[src/rtl/rgb_binarizer.sv]
// RGB to 1-bit binarizer: luma threshold per pixel, packed 8 pixels per byte MSB-first.
// Tracks line/frame position to flag end-of-line/frame and malformed frames.
module rgb_binarizer #(
  parameter int IMG_W = 640,
  parameter int IMG_H = 480
) (
  input  logic       clk,
  input  logic       rst_n,
  input  logic       s_valid,
  output logic       s_ready,
  input  logic       s_sof,
  input  logic [7:0] red_in,
  input  logic [7:0] green_in,
  input  logic [7:0] blue_in,
  input  logic [7:0] threshold,
  input  logic       invert,
  output logic       m_valid,
  input  logic       m_ready,
  output logic [7:0] m_data,
  output logic       m_eol,
  output logic       m_eof,
  output logic       frame_err
);

  localparam int COLS = IMG_W / 8;
  localparam int CW = (COLS > 1) ? $clog2(COLS) : 1;
  localparam int RW = (IMG_H > 1) ? $clog2(IMG_H) : 1;
  localparam logic [CW-1:0] COL_LAST = CW'(COLS - 1);
  localparam logic [RW-1:0] ROW_LAST = RW'(IMG_H - 1);

  localparam logic [0:0] IDLE   = 1'b0;
  localparam logic [0:0] ACTIVE = 1'b1;

  logic [0:0]    state_q, state_d;
  logic [2:0]    cnt_q, cnt_d;
  logic [CW-1:0] col_q, col_d;
  logic [RW-1:0] row_q, row_d;
  logic [6:0]    pack_q, pack_d;
  logic          err_q, err_d;
  logic [7:0]    data_q;
  logic          valid_q, eol_q, eof_q;

  logic [15:0] luma_sum;
  logic [7:0]  luma;
  logic        px;
  logic        acc;
  logic        at_origin;
  logic        start, restart, finish, shift;
  logic        done;
  logic        eol_d, eof_d;
  logic [7:0]  byte_d;

  // Weights sum to 256, so the 16-bit sum cannot overflow.
  assign luma_sum = 16'd77 * 16'(red_in)
                  + 16'd150 * 16'(green_in)
                  + 16'd29 * 16'(blue_in);
  assign luma = 8'(luma_sum >> 8);
  assign px   = (luma >= threshold) ^ invert;

  assign s_ready = !(valid_q && !m_ready);
  assign acc     = s_valid && s_ready;

  assign at_origin = (cnt_q == 3'd0) && (col_q == '0)
                  && (row_q == '0);

  assign start   = acc && (state_q == IDLE) && s_sof;
  assign restart = acc && (state_q == ACTIVE)
                && s_sof && !at_origin;
  assign finish  = acc && (state_q == ACTIVE)
                && !restart && (cnt_q == 3'd7);
  assign shift   = acc && (state_q == ACTIVE)
                && !restart && (cnt_q != 3'd7);

  assign byte_d = {pack_q, px};

  always_comb begin
    state_d = state_q;
    cnt_d   = cnt_q;
    col_d   = col_q;
    row_d   = row_q;
    pack_d  = pack_q;
    err_d   = 1'b0;
    done    = 1'b0;
    eol_d   = 1'b0;
    eof_d   = 1'b0;
    unique case (1'b1)
      start, restart: begin
        err_d   = restart;
        state_d = ACTIVE;
        pack_d  = {6'd0, px};
        cnt_d   = 3'd1;
        col_d   = '0;
        row_d   = '0;
      end
      finish: begin
        done   = 1'b1;
        cnt_d  = 3'd0;
        pack_d = '0;
        eol_d  = (col_q == COL_LAST);
        eof_d  = eol_d && (row_q == ROW_LAST);
        if (eof_d) begin
          state_d = IDLE;
          col_d   = '0;
          row_d   = '0;
        end else if (eol_d) begin
          col_d = '0;
          row_d = row_q + RW'(1);
        end else begin
          col_d = col_q + CW'(1);
        end
      end
      shift: begin
        pack_d = {pack_q[5:0], px};
        cnt_d  = cnt_q + 3'd1;
      end
      default: ;
    endcase
  end

  always_ff @(posedge clk or negedge rst_n) begin
    if (!rst_n) begin
      state_q <= IDLE;
      cnt_q   <= '0;
      col_q   <= '0;
      row_q   <= '0;
      pack_q  <= '0;
      err_q   <= 1'b0;
    end else begin
      state_q <= state_d;
      cnt_q   <= cnt_d;
      col_q   <= col_d;
      row_q   <= row_d;
      pack_q  <= pack_d;
      err_q   <= err_d;
    end
  end

  // A byte can only complete when the output slot is free or draining.
  always_ff @(posedge clk or negedge rst_n) begin
    if (!rst_n) begin
      data_q  <= '0;
      valid_q <= 1'b0;
      eol_q   <= 1'b0;
      eof_q   <= 1'b0;
    end else if (done) begin
      data_q  <= byte_d;
      valid_q <= 1'b1;
      eol_q   <= eol_d;
      eof_q   <= eof_d;
    end else if (valid_q && m_ready) begin
      valid_q <= 1'b0;
    end
  end

  assign m_valid   = valid_q;
  assign m_data    = data_q;
  assign m_eol     = eol_q;
  assign m_eof     = eof_q;
  assign frame_err = err_q;

endmodule

[config.mk]
export PLATFORM = ihp-sg13g2
export DESIGN_NAME = rgb_binarizer
export DESIGN_NICKNAME = d
export VERILOG_FILES = /design/src/rtl/rgb_binarizer.sv
export SDC_FILE = /design/constraint.sdc
export NUM_CORES = 1
export LEC_CHECK = 0
export ABC_AREA = 1
export BUFFER_PORTS_ARGS = -buffer_cell sg13g2_buf_2
export CORE_MARGIN = 22
export CORE_UTILIZATION = 45
export CTS_BUF_LIST = sg13g2_buf_16
export DETAILED_ROUTE_END_ITERATION = 6
export SLEW_MARGIN = 0
export SYNTH_ARGS = -nofsm -noshare
export SYNTH_HDL_FRONTEND = slang
export SYNTH_SLANG_ARGS = --single-unit
[constraint.sdc]
create_clock -name clk -period 4.8 [get_ports clk]
set_input_delay 0 -clock clk [delete_from_list [all_inputs] [get_ports clk]]
set_output_delay 0 -clock clk [all_outputs]
set_load 0.01 [all_outputs]
==> results.toml, run 1 <==
[grt]
grt_usage = 0.0608
grt_pass1_vias = 5208
gr-total-overflow = 0
grt_max_degree = 9
antenna_found_initial = 0
grt_pass1_wl_um = 27600

[cells_and_area]
layout_commonest_cell = "nand2_1"
mostFrequentLayoutCells = "nand2_1 (161), inv_1 (103), nand3_1 (99)"
insertedDiodeCount = 0
final_nets = 970
area_growth_pct = 4.90
drive_above_1_share = 0.139

[die]
num_rows = 38
start_util = 0.464
fp.dieH_um = 192
core-area_mm2 = 0.0212
design.die.area_mm2 = 0.0368
tap_cells = 0
io_pins = 51
die_w_um = 192

[clocking]
ctsResizeCount = 0
postCtsHoldBufs = 0
cts.root.buffer_cell = "buf_16"
cts_tree = "done"
clock_sinks = 39
clock_path_buffers = 2
clock_latency_ns = 0.16
htreeDepth = 3
postCtsSetupBuffers = 0
cts_buffers = 9
clkSlewWorstSetupHoldPaths_ns = 0.02

[worst_setup_path]
required_ns = 4.84
cpMostUsedCell = "nand3_1"
max_stage_delay_ns = 0.22
worst_ep_arrival_time_ns = 3.23
end_kind = "flip-flop"
crit_path_top_delay_cell = "nand3_1"
critPathTopFamily = "simple AND/OR/NAND/NOR gates"
path_buf_inv = 2
worstPathMaxFanout = 7
critical_path.startpoint_type = "input port"
critPathKind = "input port to flip-flop"

[sta]
min_period_over_period = 0.664
fmax_mhz = 314
finalHoldViolations = 0
fin_skew_ns = 0.00228
rsz0062_at_grt = "no"
slew_headroom = 0.860
worstMarginPinSlew_ns = 0.351
final_max_slew_viol_count = 0
period_minus_slack_ns = 3.19
setup_tns_ns = 0
finalSetupViolations = 0
drv_fanout = 0

[power]
clockPowerShare = 0.161
seq_power_share = 0.216
p_sw_uw = 976
p_comb_frac = 0.623
intPower_uw = 1380
leakage_uw = 0.722
switching_share = 0.415
ir_worst_vdd_uv = 7120
total_power_uw = 2350
p_per_area_mw_per_mm2 = 228

[min_path]
hold_class = "input port to flip-flop"

[routing]
drc = 0
routedWlPerCell_um = 17.7
ant_nets = 0
drt-vias-per-instance = 5.57
drt-initial-drc-count = 131
vias = 5190
wl_um = 16500
first_pass_iters = 4

[logic_synthesis]
synth-seq-area-share = 0.194
synth-seq-cells = 39
syn_nets = 928
yosysUniqueCellTypes = 35
synth_top_flop_cell = "dfrbpq_1"
ys_warn_count = 1
yosysTopAreaCell = "dfrbpq_1"
netlist_top_cells_area = "dfrbpq_1 (19%), nand2_1 (12%), xnor2_1 (11%)"
syn_area_mm2 = 0.00985
synth_top_area_frac = 0.194
synth.avg_cell_area_um2 = 11.1
syn-instance-count = 890

[place]
numPortBuffers = 50
place_congestion = 0.492
hpwl_um = 14100

[flow_run]
drv_cap = 0

[status]
status = "complete, no violations"
-- worst reg2reg max path, delay by kind of cell, from the launching register on --
kind,cells,stage delay (ns)
compound gates,1,0.12
buf+inv,1,0.17
flops,1,0.19
simple gates,10,1.66
-- cell usage after synthesis (10+ instances only) --
cell	number
nand2_1	161
inv_1	102
nand3_1	99
xnor2_1	77
nor2_1	74
a21oi_1	52
o21ai_1	51
nand2_2	42
dfrbpq_1	39
nand2b_1	38
xor2_1	34
nor2b_1	25
buf_1	11
nor3_1	10
-- routing by layer --
metal,routed length (um),vias up,part of all wire,track usage
Metal5,0,-,0,0
Metal4,195,0,0.012,0
Metal3,7550,45,0.46,0.106
Metal2,8720,2234,0.53,0.140
Metal1,-,2911,-,-
-- worst paths after layout --
check                                  from  cells past startpoint        end  slack [ns]
worst max register to register     cnt_q[0]                     12   row_q[3]        2.54
worst max-delay path            green_in[4]                     34  m_data[0]        1.61
worst min register to register    pack_q[3]                      2  pack_q[4]        0.28
worst min-delay path                  s_sof                      3  frame_err        0.03
max in group asynchronous             rst_n                      3   col_q[0]        4.27
min in group asynchronous             rst_n                      1  pack_q[5]        0.06
-- flip-flops by register name (all words and copies together), names as in the netlist --
register   cells
m_eol          1
pack_q         7
state_q        1
m_data         8
cnt_q          3
row_q          9
m_valid        1
m_eof          1
col_q          7
frame_err      1
-- cell type report --
type	count	area (um2)
Clock buffer	9	408
Clock inverter	1	5.44
Fill cell	1345	10900
Inverter	114	671
Multi-Input combinational cell	708	6810
Sequential cell	39	1910
Timing Repair Buffer	60	526
-- stage by stage --
stage          cells  hold slack (ns)  setup slack (ns)  utilization  cell area [um2]
6_report         931           0.0280              1.61        0.487            10300
5_1_grt          931           0.0376              1.09        0.487            10300
4_1_cts          931           0.0123              1.61        0.487            10300
3_5_place_dp     921            0.189              1.44        0.467             9920
3_3_place_gp     921            0.192              1.49        0.467             9920
2_1_floorplan    890           0.0880              2.04            -             9850
-- power groups by stage --
stage          clock [uW]  sequential [uW]  combinational [uW]
2_1_floorplan           0              511                1270
3_3_place_gp            0              511                1450
3_5_place_dp            0              512                1470
4_1_cts               382              509                1470
5_1_grt               394              512                1680
6_report              379              508                1470
-- logic make-up after synthesis --
logic type,after synthesis,synth area share
compound gates,114,0.109
simple gates,481,0.415
buf+inv,143,0.115
xor+xnor,111,0.164
flops,39,0.194
mux,2,0.00368
Note: power is estimated with default switching activity, not from simulation.
==> run 2, diff against run 1 <==
--- a/config.mk
+++ b/config.mk
@@ -5,7 +5,7 @@
 export SDC_FILE = /design/constraint.sdc
 export NUM_CORES = 1
 export LEC_CHECK = 0
-export ABC_AREA = 1
+export ABC_AREA = 0
 export BUFFER_PORTS_ARGS = -buffer_cell sg13g2_buf_2
 export CORE_MARGIN = 22
 export CORE_UTILIZATION = 45
==> constraint.sdc (replaced) <==
create_clock -name clk -period 2.76 [get_ports clk]
set_input_delay 0 -clock clk [delete_from_list [all_inputs] [get_ports clk]]
set_output_delay 0 -clock clk [all_outputs]
set_load 0.01 [all_outputs]
==> run 2 against run 1 <==
  * The flow now finishes with violations (negative setup slack)
  * Die area grew 16%
  * Via count rose by 57%
  * Non-clock buffer count is 409 higher
  * Sequential share of layout area down 6.3 points
  * Combinational power rose to 2.6 times the previous value
  * Utilization is 12 points higher
  * Critical endpoint unchanged
  * Largest power group unchanged
  * Highest routed layer is now Metal5
==> results.toml, run 2 <==
[die]
fp.dieH_um = 206
design.die.area_mm2 = 0.0426
start_util = 0.461
tap_cells = 0
die_w_um = 206
num_rows = 42
io_pins = 51
core-area_mm2 = 0.0258

[cells_and_area]
stdcell_count = 1436
fin_area_mm2 = 0.0157
final_nets = 1475
utilization = 0.610
drive_above_1_share = 0.0982
area_growth_pct = 32.3
largest_register_ffs = 9
insertedDiodeCount = 0
top_register = "row_q"
layout_commonest_cell = "buf_1"
mostFrequentLayoutCells = "buf_1 (359), o21ai_1 (121), xnor2_1 (107)"

[sta]
setup_slack_ns = -0.646
rsz0062_at_grt = "yes"
period_minus_slack_ns = 3.41
finalSetupViolations = 2
finalHoldViolations = 0
worstMarginPinSlew_ns = 0.583
fin_skew_ns = 0.00468
final_max_slew_viol_count = 0
fmax_mhz = 294
drv_fanout = 0
min_period_over_period = 1.23
slew_headroom = 0.767

[clocking]
cts.root.buffer_cell = "buf_16"
cts_tree = "done"
clock_path_buffers = 2
clock_latency_ns = 0.16
htreeDepth = 3
clkSlewWorstSetupHoldPaths_ns = 0.02
postCtsHoldBufs = 0
cts_buffers = 9
clock_sinks = 39

[place]
hpwl_um = 22400
numPortBuffers = 50
postPlaceCellArea_mm2 = 0.0148
place_congestion = 0.487
dp_cells = 1402
dp_slack_ns = -0.959

[power]
intPower_uw = 3190
p_per_area_mw_per_mm2 = 342
seq_power_share = 0.172
total_power_uw = 5370
clockPowerShare = 0.122
leakage_uw = 0.704
switching_share = 0.406
ir_worst_vdd_uv = 8220
p_comb_frac = 0.706
p_sw_uw = 2180

[logic_synthesis]
synth-seq-area-share = 0.161
yosysUniqueCellTypes = 35
syn_nets = 1073
netlist_top_cells_area = "dfrbpq_1 (16%), xnor2_1 (13%), o21ai_1 (9.2%)"
synth.top_cells.by_count = "o21ai_1 (121), xnor2_1 (107), nor2_1 (106)"
synth.avg_cell_area_um2 = 11.5
synth_top_area_frac = 0.161
ys_warn_count = 1
synth_top_flop_cell = "dfrbpq_1"
synth-seq-cells = 39
syn_area_mm2 = 0.0119
synth_most_common_cell = "o21ai_1"
syn-instance-count = 1035
yosysTopAreaCell = "dfrbpq_1"

[worst_setup_path]
max_stage_delay_ns = 0.23
worstPathMaxFanout = 8
reg2reg_slack_ns = 0.56
crit_path_top_delay_cell = "a221oi_1"
required_ns = 2.79
worst_ep_arrival_time_ns = 3.43
critPathKind = "input port to flip-flop"
end_kind = "flip-flop"
critical_path.startpoint_type = "input port"

[routing]
drt-vias-per-instance = 5.66
drt-initial-drc-count = 353
first_pass_iters = 5
vias = 8129
wl_um = 27100
drc = 0
ant_nets = 0
routedWlPerCell_um = 18.9

[grt]
grt_max_degree = 9
grt_usage = 0.0861
antenna_found_initial = 0
grt_pass1_vias = 8188
grt_pass1_wl_um = 45800
gr-total-overflow = 0

[min_path]
hold_class = "input port to async pin"

[status]
violations = "negative setup slack"
status = "complete, but fails checks"

[flow_run]
drv_cap = 0
-- run 2: cell types whose count changed after synthesis, moves of 24 or more --
cell / previous run / this run
nand3_1: 99 / 30
a21oi_1: 52 / 76
o21ai_1: 51 / 121
buf_1: 11 / 64
inv_1: 102 / 47
a221oi_1: 0 / 31
nand2_1: 161 / 92
a22oi_1: 3 / 39
xnor2_1: 77 / 107
nand2_2: 42 / 0
nor3_1: 10 / 34
nor2_1: 74 / 106
-- run 2: final timing paths --
kind                        startpoint        end  cells past startpoint
min reg2reg                  m_data[0]  m_data[0]                      2
min in group clk               s_valid  frame_err                      3
max in group asynchronous        rst_n  m_data[2]                      4
max                        green_in[1]  m_data[0]                     32
max reg2reg                   cnt_q[1]   row_q[5]                     10
min                              rst_n   col_q[5]                      1
-- run 2: what timing repair did --
action                     4_1_cts  5_1_grt
setup endpoints to repair        2        2
setup buffers                   20        6
pin swaps                       45       24
cloned                           0        0
gates resized for setup         36        7
-- run 2: critical path, delay by kind of cell --
family | cells | cell delay (ns)
and+or+nand+nor | 7 | 0.67
AOI/OAI and AO/OA | 16 | 1.90
xor gates and xnor gates | 1 | 0.11
buffers and inverters | 8 | 0.74
-- run 2: area by class of cell --
class / instances / area [um2]
clock buffers: 9 / 408
flip-flops and latches: 39 / 1910
fillers: 1508 / 10100
multi-input cells: 871 / 9100
clock inverters: 1 / 5.44
inverters: 47 / 258
repair buffers: 469 / 4030
-- run 2: cell families after synthesis --
logic type             share of synthesized area
AO/OA/AOI/OAI                              0.254
multiplexers                              0.0306
buffers and inverters                     0.0775
XOR/XNOR                                   0.179
flip-flops                                 0.161
AND/OR/NAND/NOR                            0.299
-- run 2: power groups by stage --
stage / logic [uW] / clock network [uW] / registers, uW
after floorplan: 2470 / 0 / 907
after global placement: 3520 / 0 / 923
after detailed placement: 3580 / 0 / 925
after CTS: 3710 / 662 / 921
after global routing: 4240 / 682 / 929
final: 3790 / 656 / 923
-- run 2: routing by layer --
metal	vias to the layer above	routed length, um	track usage
Metal4	6	655	0
Metal2	3529	14600	0.213
Metal3	163	11900	0.139
Metal5	-	33	0
Metal1	4431	-	-
-- run 2: metrics by stage --
| step | hold WS, ns | setup TNS (ns) |
|---|---|---|
| after detailed placement | 0.229 | -1.90 |
| after floorplan | 0.0970 | -1.28 |
| after global routing | 0.0507 | -1.92 |
| final | 0.0651 | -1.28 |
| after CTS | 0.0543 | -1.24 |
| after global placement | 0.226 | -1.54 |
